File: src/rtl/sram_pkg.sv
// Shared constants for the SRAM arbiter: FSM encoding, port ids and default bus widths.
package sram_pkg;

  localparam logic [1:0] IDLE   = 2'd0;
  localparam logic [1:0] ACCESS = 2'd1;
  localparam logic [1:0] DONE   = 2'd2;

  localparam logic PORT_VGA = 1'b0;
  localparam logic PORT_CPU = 1'b1;

  localparam int unsigned ADDR_W_DEF = 20;
  localparam int unsigned DATA_W_DEF = 16;

endpackage

File: src/rtl/sram_arb_pick.sv
// Grant selection between the VGA and CPU ports.
// SRAM_ARB_RR_EN selects round-robin on ties; otherwise VGA has fixed priority.
module sram_arb_pick
  import sram_pkg::*;
(
  input  logic vgaReq,
  input  logic cpuReq,
  input  logic lastGrant,
  output logic grant
);

`ifdef SRAM_ARB_RR_EN
  always_comb begin
    if (vgaReq && cpuReq) begin
      grant = ~lastGrant;
    end else if (cpuReq) begin
      grant = PORT_CPU;
    end else begin
      grant = PORT_VGA;
    end
  end
`else
  logic unusedLastGrant;
  assign unusedLastGrant = lastGrant;
  assign grant = (cpuReq && !vgaReq) ? PORT_CPU : PORT_VGA;
`endif

endmodule

File: src/rtl/sram_arbiter.sv
// Two-port arbiter for the async SRAM controller: VGA reader vs. CPU read/write.
// Optional round-robin arbitration via SRAM_ARB_RR_EN (see sram_arb_pick).
module sram_arbiter
  import sram_pkg::*;
#(
  parameter int unsigned ACC_CYCLES = 2,
  parameter int unsigned ADDR_W     = ADDR_W_DEF,
  parameter int unsigned DATA_W     = DATA_W_DEF
) (
  input  logic              iCLK,
  input  logic              iRST_N,
  input  logic              iVGA_REQ,
  input  logic [ADDR_W-1:0] iVGA_ADDR,
  output logic [DATA_W-1:0] oVGA_DATA,
  output logic              oVGA_ACK,
  input  logic              iCPU_REQ,
  input  logic              iCPU_WE,
  input  logic [1:0]        iCPU_BE,
  input  logic [ADDR_W-1:0] iCPU_ADDR,
  input  logic [DATA_W-1:0] iCPU_WDATA,
  output logic [DATA_W-1:0] oCPU_RDATA,
  output logic              oCPU_ACK,
  output logic              oWE_N,
  output logic              oOE_N,
  output logic              oCE_N,
  output logic              oLB_N,
  output logic              oUB_N,
  output logic [ADDR_W-1:0] oADDR,
  output logic [DATA_W-1:0] oDATA,
  input  logic [DATA_W-1:0] iDATA
);

  localparam logic [3:0] LAST = 4'(ACC_CYCLES - 1);

  logic [1:0] stateQ, stateD;
  logic [3:0] cntQ, cntD, cntInc;
  logic       grantQ, grantD, weQ, weD;
  logic       pick, lastGrant;

  logic              weND, oeND, ceND, lbND, ubND, vgaAckD, cpuAckD;
  logic [ADDR_W-1:0] addrD;
  logic [DATA_W-1:0] dataD, vgaDataD, cpuDataD;

`ifdef SRAM_ARB_RR_EN
  // grantQ always holds the most recent grant and resets to CPU, so VGA wins the first tie.
  assign lastGrant = grantQ;
`else
  assign lastGrant = PORT_CPU;
`endif

  sram_arb_pick uPick (
    .vgaReq    (iVGA_REQ),
    .cpuReq    (iCPU_REQ),
    .lastGrant (lastGrant),
    .grant     (pick)
  );

  assign cntInc = cntQ + 4'd1;

  always_comb begin
    stateD   = stateQ;
    cntD     = cntQ;
    grantD   = grantQ;
    weD      = weQ;
    weND     = oWE_N;
    oeND     = oOE_N;
    ceND     = oCE_N;
    lbND     = oLB_N;
    ubND     = oUB_N;
    addrD    = oADDR;
    dataD    = oDATA;
    vgaAckD  = 1'b0;
    cpuAckD  = 1'b0;
    vgaDataD = oVGA_DATA;
    cpuDataD = oCPU_RDATA;
    case (stateQ)
      IDLE: begin
        if (iVGA_REQ || iCPU_REQ) begin
          grantD = pick;
          weD    = (pick == PORT_CPU) && iCPU_WE;
          stateD = ACCESS;
          cntD   = 4'd0;
          ceND   = 1'b0;
          oeND   = weD;
          weND   = !weD;
          if (pick == PORT_CPU) begin
            addrD = iCPU_ADDR;
            lbND  = ~iCPU_BE[0];
            ubND  = ~iCPU_BE[1];
          end else begin
            addrD = iVGA_ADDR;
            lbND  = 1'b0;
            ubND  = 1'b0;
          end
          if (weD) dataD = iCPU_WDATA;
        end
      end
      ACCESS: begin
        if (cntQ == LAST) begin
          stateD = DONE;
          cntD   = 4'd0;
          {weND, oeND, ceND, lbND, ubND} = 5'b11111;
          if (grantQ == PORT_CPU) begin
            cpuAckD = 1'b1;
            if (!weQ) cpuDataD = iDATA;
          end else begin
            vgaAckD  = 1'b1;
            vgaDataD = iDATA;
          end
        end else begin
          cntD = cntInc;
          // WE_N rises one cycle before the window ends so data is held past the write edge.
          weND = !(weQ && (cntInc < LAST));
        end
      end
      DONE: stateD = IDLE;
      default: begin
        stateD = IDLE;
        {weND, oeND, ceND, lbND, ubND} = 5'b11111;
      end
    endcase
  end

  always_ff @(posedge iCLK or negedge iRST_N) begin
    if (!iRST_N) begin
      stateQ     <= IDLE;
      cntQ       <= 4'd0;
      grantQ     <= PORT_CPU;
      weQ        <= 1'b0;
      oWE_N      <= 1'b1;
      oOE_N      <= 1'b1;
      oCE_N      <= 1'b1;
      oLB_N      <= 1'b1;
      oUB_N      <= 1'b1;
      oADDR      <= '0;
      oDATA      <= '0;
      oVGA_ACK   <= 1'b0;
      oCPU_ACK   <= 1'b0;
      oVGA_DATA  <= '0;
      oCPU_RDATA <= '0;
    end else begin
      stateQ     <= stateD;
      cntQ       <= cntD;
      grantQ     <= grantD;
      weQ        <= weD;
      oWE_N      <= weND;
      oOE_N      <= oeND;
      oCE_N      <= ceND;
      oLB_N      <= lbND;
      oUB_N      <= ubND;
      oADDR      <= addrD;
      oDATA      <= dataD;
      oVGA_ACK   <= vgaAckD;
      oCPU_ACK   <= cpuAckD;
      oVGA_DATA  <= vgaDataD;
      oCPU_RDATA <= cpuDataD;
    end
  end

endmodule

File: config.mk
export PLATFORM = asap7
export DESIGN_NAME = sram_arbiter
export DESIGN_NICKNAME = d
export VERILOG_FILES = /design/src/rtl/sram_pkg.sv /design/src/rtl/sram_arb_pick.sv /design/src/rtl/sram_arbiter.sv
export SDC_FILE = /design/constraint.sdc
export NUM_CORES = 1
export LEC_CHECK = 0
export BUFFER_PORTS_ARGS = -buffer_cell BUFx2_ASAP7_75t_R
export CAP_MARGIN = 20
export CORE_UTILIZATION = 47
export CORNER = BC
export DETAILED_ROUTE_END_ITERATION = 8
export PLACE_DENSITY = 0.79
export SLEW_MARGIN = 20
export SYNTH_ARGS = -nofsm -noshare
export SYNTH_HDL_FRONTEND = slang
export SYNTH_SLANG_ARGS = --single-unit
File: constraint.sdc
# times in ps, capacitances in fF
create_clock -name iCLK -period 180 [get_ports iCLK]
set_clock_uncertainty 10 [all_clocks]
set_input_delay 9 -clock iCLK [delete_from_list [all_inputs] [get_ports iCLK]]
set_output_delay 9 -clock iCLK [all_outputs]
set_load 1 [all_outputs]
## Yosys cells after proc, flatten, opt, wreduce, memory -nomap -nowiden

Index checks and enable logic that the tools add are counted.

| storage, ports and cells | value |
|---|---|
| flip-flop bits (word level) | 83 |
| bits of input ports | 79 |
| output and inout port bits | 75 |
| logic and storage cells | 72 |

| cells by class | value |
|---|---|
| add/subtract/negate cells | 1 |
| magnitude comparators | 1 |
| eq/ne operators | 5 |
| muxes and demuxes | 28 |
| bitwise operators | 5 |
| reduce and logical (&&, ||, !) cells | 17 |

Operators by type and width:

| operator | count |
|---|---|
| 2-to-1 mux 20 bit | 1 |
| 2-to-1 mux 1 bit | 16 |
| one-hot mux 1 bit (3 select lines) | 5 |
| AND reduction 3 bit | 3 |
| 2-to-1 mux 4 bit | 2 |
| one-hot mux 4 bit (2 select lines) | 1 |
| AND reduction 2 bit | 4 |
| inverter 1 bit | 5 |
| adder 4 x 1 -> 4 bit (second input constant) | 1 |
| == test 4 x 1 -> 1 bit (second input constant) | 1 |
| < comparator 4 x 1 -> 1 bit (second input constant) | 1 |
| 2-to-1 mux 2 bit | 2 |
| != test 2 bit (second input constant) | 2 |
| one-hot mux 2 bit (2 select lines) | 1 |
| AND reduction 4 bit | 1 |
| logical AND 1 bit | 3 |
| logical NOT 1 bit | 3 |
| == test 2 x 1 -> 1 bit (second input constant) | 1 |
| == test 2 bit (second input constant) | 1 |
| logical NOT 2 bit | 1 |
| nonzero test 2 bit | 1 |
| logical OR 1 bit | 1 |

## Longest topological paths before layout

Gate-level depths: netlist (run 1).

| depth | value |
|---|---|
| depth in word-level cells | 7 |
| depth in mapped cells | 7 |
| mapped depth without buffers | 4 |

## Cells and area by module

A second synthesis (run 1) with hierarchy kept.

| unflattened totals | value |
|---|---|
| cell total of the unflattened synthesis | 411 |
| area, all modules | 58.174 um2 |

Modules (own cells, without submodules):

| module | times used | cells each | area an instance (um2) | sequential area each (um2) |
|---|---|---|---|---|
| sram_arbiter | 1 | 409 | 57.970 | 31.464 |
| sram_arb_pick | 1 | 2 | 0.204 | 0.000 |

## Worst setup path before layout (run 1)

OpenSTA, ideal clock, no wires.

| timing path | value |
|---|---|
| kind | reg-to-reg |
| start | register cntQ[2] |
| end | register oVGA_DATA[11] |
| setup time | 14.7 ps |
| data arrival time | 168.0 ps |
| data required time | 155.3 ps |
| path slack | -12.6 ps |
| cell stages (with the launch flop) | 6 |
| path buffers | 1 |
| period minus slack after synthesis | 192.6 ps |
| path through | DFFASRHQNx1 > AND2x4 > AND5x2 > BUFx6f > AND3x1 > AO21x2 |

| between the ends | value |
|---|---|
| longest elaborated chain between the ends | 2 |

Ends and longest elaborated chain:

| what | line | text |
|---|---|---|
| start, declared | sram_arbiter.sv:36 | `logic [3:0] cntQ, cntD, cntInc;` |
| start signal, assigned | sram_arbiter.sv:143 | `cntQ <= cntD;` |
| == test 4 x 1 -> 1 bit | sram_arbiter.sv:99 | `if (cntQ == LAST) begin` |
| AND reduction 3 bit (no source line) | -- |  |
| end signal, assigned | sram_arbiter.sv:155 | `oVGA_DATA <= vgaDataD;` |
| end, declared | sram_arbiter.sv:14 | `output logic [DATA_W-1:0] oVGA_DATA,` |

Every way passes these cells.
A chain may end at the register's enable or synchronous reset.

## Worst setup path in the final report (run 1)

| timing path | value |
|---|---|
| start | register stateQ[0] |
| end | register oDATA[12] |

| between the ends | value |
|---|---|
| longest elaborated chain between the ends | 2 |

Ends and longest elaborated chain:

| what | line | text |
|---|---|---|
| start, declared | sram_arbiter.sv:35 | `logic [1:0] stateQ, stateD;` |
| start signal, assigned | sram_arbiter.sv:142 | `stateQ <= stateD;` |
| logical NOT 2 bit | sram_arbiter.sv:76 | `case (stateQ)` |
| AND reduction 3 bit (no source line) | -- |  |
| end signal, assigned | sram_arbiter.sv:152 | `oDATA <= dataD;` |
| end, declared | sram_arbiter.sv:29 | `output logic [DATA_W-1:0] oDATA,` |

Every way passes these cells.

==> metrics.csv, run 1 <==
stage,metric,value,unit
sta,finalCriticalPeriod,183,ps
yosys,synth_compound_area_share,22.1,%
routing,average_wire_per_standard_cell,1.77,um
setup_path,worst-endpoint-required,204,ps
setup_path,critPathCaptureType,flip-flop,
pwr,net-switching-power,1.30,mW
setup_path,slowest_delay,55,ps
setup_path,cp.arrival,207,ps
grt,grt_overflow_total,0,
finish,multi_input_logic_area,22.1,um2
routing,first_pass_iteration_count_of_the_detailed_router,4,
sta,hold-worst-slack,1.35,ps
sta,hold_viol_final,0,
yosys,ys.warnings.count,1,
sta,highest_attainable_clock_frequency,5460,MHz
setup_path,cp.buffers_inverters,1,
grt,pin_count_of_the_biggest_net_entering_global_routing,34,
finish,layout.cells.most_common,BUFx2,
sta,worst-slew-pin-transition,64.2,ps
grt,global_route.usage.total,11.0,%
floorplanning,start_util,47.7,%
setup_path,critical-path-top-cell-by-count,NAND2x1,
sta,timing.slew.headroom,79.9,%
cts,cts-htree-levels,3,
setup_path,worst_path_max_delay_cell,DFFASRHQNx1,
sta,rsz0062_at_grt,yes,
cts,cts_tree,built,
floorplanning,core-area,124,um2
pwr,pwrdens,41200,nW/um2
sta,setup_violations,30,
routing,initialDrtViolationCount,80,
pwr,total_leakage_power,47.3,nW
finish,layout-area-overhead-vs-synth,57.2,%
sta,slew_viol_final,0,
place,dp_slack,-6.34,ps
place,global_placement_routability_congestion,0.552,
pwr,cell_internal_pwr,2.53,mW
yosys,synth_fa_ha_area_share,0,%
yosys,synth_seq_area_share,53.3,%
pwr,sw_frac_of_total,34.0,%
cts,cts_num_sinks,83,
routing,num_vias,5649,
status,outcome,"complete, but fails checks",
cts,total_cts_buffers,9,
run,max-cap-violations,0,
finish,final_cell_mix,"BUFx2, INVx1, DFFASRHQNx1, TIEHIx1, AO21x1",
status,violations_in_the_final_reports,setup timing,
worst_hold_path,timing.hold.worst_path_depth,5,
finish,drive_gt1_share,54.9,%
pwr,power.ir.vdd_worst,26700,uV
pwr,post-layout-total-power,3.83,mW
yosys,area_of_the_mapped_netlist,59.1,um2
routing,post_drt_via_cell_ratio,6.01,
cts,clk_latency,48,ps
yosys,synth_seq_cells,83,
place,port_buffers,153,
cts,clock_path_buffers,2,
setup_path,worstSetupPathDepth,5,
place,post-dp-hpwl,1.01,mm
routing,drtAntennaViolNets,0,
routing,detail_route.wirelength,1.66,mm
yosys,synth_comb_area_leader,compound AO/OA/AOI/OAI gates,
yosys,synth_cell_type_count,27,
floorplanning,pin_count,154,
setup_path,cp_max_fo,6,
setup_path,worst-setup-path-type,reg2reg,
floorplanning,chipHeight,13.2,um
floorplanning,die_width,13.2,um
finish,combined_flip_flop_and_latch_cell_area,31.5,um2
setup_path,setup.worst_path.start_class,flip-flop,
setup_path,reg2reg_depth,5,
finish,antenna_cells,0,
finish,nets,932,
sta,layout_worst_path_cycle_share,102,%
yosys,post_synth_and_or_nand_nor_area_fraction,14.3,%
finish,n_fill_cell,543,
floorplanning,fp.dieArea,175,um2
cts,clock_tree.root_cell,BUFx4,
setup_path,critPathTopFamily,simple AND/OR/NAND/NOR gates,
worst_hold_path,worst_hold_path_type,in2reg,
setup_path,critical_path.cell_chain,NAND2x1 -> OR4x2 -> BUFx6f -> NAND2x1 -> OA21x2,
pwr,proportion_of_power_drawn_by_the_clock_network,13.0,%
pwr,sequentialPowerShare,35.1,%
floorplanning,placementRows,41,
yosys,syn_avg_cell_area,0.142,um2
sta,layout_setup_ws,-3.17,ps
pwr,combinationalPowerShare,51.9,%
routing,drc,0,
cts,clk_pin_slew_worst_paths,20,ps
grt,first_global_vias,5348,
yosys,post_synthesis_share_of_cell_area_spent_on_xor_and_xnor_gates,0,%
grt,first_pass_grt_wire_length,2.50,mm
yosys,syn-instance-count,417,
-- stage by stage --
stage	std cells	setup TNS, ps	cell area, um2	utilization (%)
detailed placement	733	-163	76.2	61.6
finish	940	-47.0	92.9	75.1
global route	940	-172	92.9	75.1
CTS	904	-0.406	89.6	72.4
floorplan	499	-272	62.7	-
global placement	733	-52.3	76.2	61.6
-- cell usage after synthesis (all sizes together) --
cell type,instances,share of area (%)
INV,84,6.2
AO21,78,12
NOR2,2,0.30
OAI21,5,0.99
OAI22,1,0.25
OA211,1,0.20
AND2,4,0.69
OR2,3,0.44
AND4,1,0.17
AOI21,5,0.99
NAND2,22,3.5
DFFASRHQN,83,53
BUF,25,4.0
OA21,43,7.4
TIEHI,1,0.074
AND3,32,4.7
AND5,1,0.49
OR3,24,3.7
OR4,2,0.35
-- worst paths after layout --
| check | slack [ps] | endpoint | from |
|---|---|---|---|
| max | -3 | oDATA[12] | stateQ[0] |
| min | 1 | oDATA[13] | iCPU_WDATA[13] |
| max reg2reg | -3 | oDATA[12] | stateQ[0] |
| min reg2reg | 30 | oUB_N | oUB_N |
| max in group asynchronous | 110 | oCE_N | iRST_N |
| min in group asynchronous | 1 | oDATA[15] | iRST_N |
-- cell families (layout without fill, tap and decap cells) --
family | count (synthesis) | after routing
AOI/OAI and AO/OA | 133 | 133
buffers and inverters | 109 | 465
DFF | 83 | 83
other | 1 | 83
and+or+nand+nor | 91 | 94
-- timing repair --
action | in CTS | in global routing
gates cloned | 2 | 5
hold buffers | 152 | 31
hold endpoints to repair | 146 | 28
resized for setup | 6 | 13
pin swaps | 5 | 9
setup buffers | 1 | 2
setup endpoints to repair | 68 | 72
-- power groups by stage --
stage	Combinational, mW	Clock (mW)	Sequential, mW
6_report	1.99	0.496	1.34
5_1_grt	2.07	0.518	1.36
4_1_cts	1.90	0.498	1.34
3_3_place_gp	1.76	0	1.36
2_1_floorplan	1.25	0	1.35
3_5_place_dp	1.79	0	1.36
-- sequential cells by signal, indices dropped and copies added (netlist names), 2 cells and up --
register	flops
oCPU_RDATA	16
cntQ	4
oADDR	20
stateQ	2
oVGA_DATA	16
oDATA	16
-- tightest hold or removal path: cells and delay by family --
| kind | cells | cell delay (ps) |
|---|---|---|
| buffers and inverters | 4 | 47 |
| AOI/OAI and AO/OA | 1 | 16 |
-- area by class of cell --
| type | count | share of cell area, % |
|---|---|---|
| sequential | 83 | 33.9 |
| timing repair buffer | 365 | 29.7 |
| multi-input combinational | 227 | 23.8 |
| inverter | 84 | 3.97 |
| tie | 83 | 3.91 |
| tap | 82 | 2.57 |
| clock buffer | 16 | 2.15 |
-- per-layer routing --
metal | routed length, um | share of wire (%) | track usage [%] | vias to the layer above
M1 | - | - | - | 2136
M2 | 513 | 31 | 22.9 | 2943
M3 | 871 | 52 | 23.2 | 493
M4 | 207 | 12 | 4.20 | 77
M5 | 69 | 4.1 | 3.33 | 0
M6 | 0 | 0 | 0 | 0
M7 | 0 | 0 | 0 | -
Note: power is estimated with default switching activity, not from simulation.
==> inputs of run 2 (changes only) <==
CORE_UTILIZATION = 48   (was 47)
CTS_BUF_LIST = BUFx4_ASAP7_75t_R BUFx8_ASAP7_75t_R   (was default)
PLACE_DENSITY = 0.81   (was 0.79)
==> metrics.csv, run 2 (synthesis results as in run 1) <==
stage,metric,value,unit
sta,rsz0062_at_grt,yes,
routing,post_drt_via_cell_ratio,6.04,
grt,pin_count_of_the_biggest_net_entering_global_routing,52,
place,post-dp-hpwl,999,um
routing,top_signal_layer_used,M5,
place,global_placement_routability_congestion,0.524,
routing,detail_route.wirelength,1.65,mm
finish,number_of_flip_flops_in_the_largest_register,20,
cts,cts_tree,built,
place,port_buffers,153,
pwr,proportion_of_power_drawn_by_the_clock_network,12.3,%
routing,wl_m4,235,um
cts,total_cts_buffers,9,
routing,drtAntennaViolNets,0,
setup_path,worst-endpoint-required,204,ps
finish,layout-area-overhead-vs-synth,57.3,%
place,dpl.cell_count,732,
floorplanning,die_width,13.1,um
finish,n_fill_cell,533,
sta,layout_setup_ws,0.870,ps
finish,max_flop_register,oADDR,
setup_path,critPathCaptureType,flip-flop,
floorplanning,start_util,49.6,%
finish,antenna_cells,0,
cts,cts-htree-levels,3,
sta,setup_violations,0,
grt,first_pass_grt_wire_length,2.48,mm
pwr,power.ir.vdd_worst,20300,uV
routing,drc,0,
pwr,sw_frac_of_total,34.7,%
finish,drive_gt1_share,55.2,%
pwr,net-switching-power,1.31,mW
place,dp_slack,-4.71,ps
routing,initialDrtViolationCount,85,
worst_hold_path,worst_hold_path_type,in2reg,
pwr,sequentialPowerShare,35.6,%
run,max-cap-violations,0,
routing,num_vias,5705,
finish,final_cells,944,
finish,final_cell_mix,"BUFx2, INVx1, DFFASRHQNx1, TIEHIx1, AO21x1",
grt,global_route.usage.total,11.2,%
routing,first_pass_iteration_count_of_the_detailed_router,4,
finish,nets,938,
worst_hold_path,timing.hold.worst.start,iCPU_WDATA[1],
pwr,cell_internal_pwr,2.47,mW
pwr,combinationalPowerShare,52.2,%
sta,worst-slew-pin-transition,175,ps
routing,drt-m2-wl,498,um
sta,hold_viol_final,0,
sta,layout_worst_path_cycle_share,99.5,%
setup_path,setup.worst_path.start_class,flip-flop,
setup_path,timing.critical_path.from,cntQ[2],
floorplanning,fp.dieArea,171,um2
status,outcome,completed,
routing,m3_wirelength,836,um
floorplanning,chipHeight,13.1,um
cts,clock_path_buffers,2,
cts,clk_pin_slew_worst_paths,18,ps
finish,layout.cells.most_common,BUFx2,
grt,grt_overflow_total,0,
sta,finalCriticalPeriod,179,ps
sta,highest_attainable_clock_frequency,5580,MHz
setup_path,worst-setup-path-type,reg2reg,
sta,timing.slew.headroom,45.3,%
grt,first_global_vias,5401,
pwr,post-layout-total-power,3.78,mW
floorplanning,placementRows,40,
floorplanning,pin_count,154,
setup_path,worstReg2RegStart,cntQ[2],
floorplanning,core-area,119,um2
pwr,pwrdens,40700,nW/um2
routing,average_wire_per_standard_cell,1.74,um
pwr,total_leakage_power,47.3,nW
setup_path,cp.arrival,203,ps
setup_path,cp_max_fo,14,
cts,clk_latency,47,ps
sta,slew_viol_final,0,
cts,cts_num_sinks,83,
cts,clock_tree.root_cell,BUFx4,
run 2: cell count changes in the layout (fill, tap and decap cells not counted):
cell	before	now
BUFx6f	9	7
BUFx12	1	0
OR2x6	2	1
INVx4	0	2
BUFx2	338	340
INVx2	1	2
BUFx3	20	25
run 2: metrics by stage:
stage                     instance area (um2)  hold slack (ps)  utilization, %  TNS, ps
after floorplan                          62.7            -26.8               -     -272
after global placement                   76.3             15.3            64.1    -30.6
after detailed placement                 76.3             15.5            64.1    -82.1
after CTS                                89.7            -12.5            75.4        0
after global routing                     92.9           -0.237            78.1    -18.8
final                                    92.9            0.789            78.1        0
run 2: timing repair:
item,4_1_cts,5_1_grt
hold endpoints to repair,157,30
pin swaps,3,6
setup buffers,0,5
setup endpoints to repair,62,53
gates cloned,3,1
resized for setup,9,3
hold buffers,151,37
run 2: path summary, 6_finish.rpt:
| check | slack, ps | cells past startpoint | endpoint |
|---|---|---|---|
| setup reg to reg | 0.9 | 5 | oCPU_RDATA[2] |
| setup / recovery | 0.9 | 5 | oCPU_RDATA[2] |
| min in group asynchronous | 4 | 6 | oCE_N |
| hold / removal | 0.8 | 5 | oDATA[1] |
| max in group asynchronous | 63 | 7 | cntQ[1] |
| hold reg to reg | 29 | 1 | oOE_N |
run 2: area by class of cell:
| class | count | area, um2 | area share (%) |
|---|---|---|---|
| sequential | 83 | 31.5 | 33.9 |
| timing repair buffer | 372 | 28.0 | 30.1 |
| multi-input combinational | 226 | 22.0 | 23.6 |
| inverter | 84 | 3.69 | 3.97 |
| tie | 83 | 3.63 | 3.91 |
| tap | 80 | 2.33 | 2.51 |
| clock buffer | 13 | 1.62 | 1.74 |
| clock inverter | 3 | 0.233 | 0.251 |
run 2: critical path, stage by stage (launching register included):
cell	delay, ps
DFFASRHQNx1	46
AND2x4	17
AND5x2	36
BUFx6f	21
AND3x1	21
AO21x2	13
run 2: power by group through the flow:
stage	Clock, mW	Combinational [mW]	Sequential (mW)
after floorplan	0	1.25	1.35
after global placement	0	1.76	1.36
after detailed placement	0	1.79	1.36
after CTS	0.464	1.92	1.34
after global routing	0.483	2.06	1.36
final	0.464	1.97	1.35
run 2: routing by layer:
layer | vias up | GRT usage [%]
M1 | 2147 | -
M4 | 88 | 3.55
M2 | 2954 | 23.8
M5 | 0 | 3.55
M3 | 516 | 23.9
M6 | 0 | 0
M7 | - | 0
==> inputs of run 3 (changes only) <==
CORE_UTILIZATION = 53   (was 48)
PLACE_DENSITY = 0.84   (was 0.81)
SETUP_SLACK_MARGIN = 20.0   (was default)
clock period = 200 ps   (was 180 ps; I/O delays follow)
==> metrics.csv, run 3 (synthesis results as in run 1) <==
stage,metric,value,unit
status,outcome,completed,
setup_path,critical_path.cell_chain,NAND2x1 -> OR4x1 -> BUFx10 -> NAND2x1 -> OA21x2,
sta,highest_attainable_clock_frequency,5320,MHz
cts,cts_tree,built,
setup_path,worst-endpoint-required,224,ps
finish,final_cells,916,
setup_path,setup.worst_path.start_class,flip-flop,
routing,post_drt_via_cell_ratio,6.21,
grt,global_route.usage.total,12.1,%
routing,drt-m2-wl,503,um
floorplanning,pin_count,154,
worst_hold_path,worst_hold_path_type,in2reg,
grt,first_global_vias,5328,
pwr,proportion_of_power_drawn_by_the_clock_network,10.9,%
cts,clk_latency,46,ps
sta,layout_worst_path_cycle_share,94.0,%
sta,hold_viol_final,0,
setup_path,critical-path-top-cell-by-count,NAND2x1,
grt,grt_overflow_total,0,
finish,drive_gt1_share,53.7,%
floorplanning,fp.dieArea,158,um2
place,global_placement_routability_congestion,0.546,
place,post-dp-hpwl,1.00,mm
routing,detail_route.wirelength,1.65,mm
run,max-cap-violations,0,
routing,drtAntennaViolNets,0,
pwr,sw_frac_of_total,35.0,%
worst_hold_path,timing.hold.worst.start,iVGA_ADDR[0],
setup_path,cp_max_fo,14,
cts,clk_pin_slew_worst_paths,18,ps
setup_path,worst_path_max_delay_cell,DFFASRHQNx1,
setup_path,cp.arrival,212,ps
cts,total_cts_buffers,9,
finish,layout-area-overhead-vs-synth,53.2,%
setup_path,timing.critical_path.from,stateQ[1],
pwr,net-switching-power,1.16,mW
cts,cts-htree-levels,3,
place,dpl.cell_count,724,
setup_path,worstReg2RegStart,stateQ[1],
sta,rsz0062_at_grt,yes,
pwr,post-layout-total-power,3.32,mW
setup_path,critPathCaptureType,flip-flop,
sta,worst-slew-pin-transition,70.4,ps
setup_path,critPathTopFamily,simple AND/OR/NAND/NOR gates,
routing,num_vias,5690,
finish,number_of_flip_flops_in_the_largest_register,20,
routing,wl_m4,199,um
routing,drc,0,
setup_path,cp.buffers_inverters,1,
routing,average_wire_per_standard_cell,1.80,um
routing,initialDrtViolationCount,102,
finish,final_cell_mix,"BUFx2, INVx1, DFFASRHQNx1, TIEHIx1, AO21x1",
sta,setup-tns-final,0,ps
pwr,combinationalPowerShare,52.5,%
routing,top_signal_layer_used,M5,
setup_path,worst-setup-path-type,reg2reg,
sta,layout_setup_ws,12.0,ps
sta,slew_viol_final,0,
floorplanning,start_util,54.7,%
sta,timing.slew.headroom,78.0,%
place,post_dp_cell_area,75.7,um2
pwr,pwrdens,36700,nW/um2
pwr,cell_internal_pwr,2.16,mW
pwr,total_leakage_power,45.2,nW
pwr,power.ir.vdd_worst,15100,uV
floorplanning,chipHeight,12.6,um
pwr,sequentialPowerShare,36.6,%
grt,first_pass_grt_wire_length,2.54,mm
sta,setup_violations,0,
cts,clock_tree.root_cell,BUFx4,
finish,antenna_cells,0,
cts,clock_path_buffers,2,
setup_path,slowest_delay,52,ps
place,port_buffers,153,
floorplanning,die_width,12.6,um
place,dp_slack,12.7,ps
finish,layout.cells.most_common,BUFx2,
routing,first_pass_iteration_count_of_the_detailed_router,4,
finish,nets,915,
finish,max_flop_register,oADDR,
finish,fin_area,90.5,um2
sta,finalCriticalPeriod,188,ps
routing,m3_wirelength,851,um
floorplanning,core-area,108,um2
cts,cts_num_sinks,83,
grt,pin_count_of_the_biggest_net_entering_global_routing,45,
floorplanning,placementRows,38,
==> run 3: final cells by class <==
type / instances / area, um2
timing repair buffer: 350 / 26.3
multi-input combinational: 225 / 21.7
tap: 76 / 2.22
fill: 438 / 17.6
clock buffer: 12 / 1.30
tie: 83 / 3.63
sequential: 83 / 31.5
clock inverter: 3 / 0.175
inverter: 84 / 3.69
==> run 3: metal layers <==
| layer | vias to the layer above | global-route usage [%] |
|---|---|---|
| M7 | - | 0 |
| M6 | 0 | 0 |
| M2 | 2962 | 25.3 |
| M1 | 2099 | - |
| M4 | 95 | 3.60 |
| M5 | 0 | 4.58 |
| M3 | 534 | 25.9 |
==> run 3: worst min-delay path, delay by kind of cell <==
kind,cells,cell delay [ps]
buffers and inverters,2,23
AOI/OAI and AO/OA,3,37
==> run 3: final timing paths <==
kind / end / slack (ps) / depth (start not counted)
setup / recovery: oDATA[5] / 12 / 5
min in group asynchronous: oADDR[1] / 6 / 5
hold / removal: oADDR[0] / 0.7 / 5
setup reg to reg: oDATA[5] / 12 / 5
max in group asynchronous: oLB_N / 121 / 5
hold reg to reg: oCE_N / 30 / 1
==> run 3: through the flow <==
stage	util (%)	hold slack (ps)
2_1_floorplan	-	-25.8
3_3_place_gp	70.1	12.8
3_5_place_dp	70.1	13.4
4_1_cts	81.9	-7.08
5_1_grt	83.8	0.117
6_report	83.8	0.743
==> run 3: power groups by stage <==
stage / registers, mW / clock network (mW) / logic [mW]
2_1_floorplan: 1.22 / 0 / 1.13
3_3_place_gp: 1.22 / 0 / 1.56
3_5_place_dp: 1.23 / 0 / 1.58
4_1_cts: 1.21 / 0.358 / 1.69
5_1_grt: 1.23 / 0.377 / 1.82
6_report: 1.21 / 0.362 / 1.74
==> run 3: timing repair <==
| item | in CTS | in global routing |
|---|---|---|
| endpoints found under the hold margin | 110 | 22 |
| pin swaps | 2 | 4 |
| hold buffers | 149 | 22 |
| endpoints found under the setup margin | 67 | 69 |
| setup buffers | 3 | 1 |
| resized for setup | 2 | 4 |
| gates cloned | 1 | 1 |
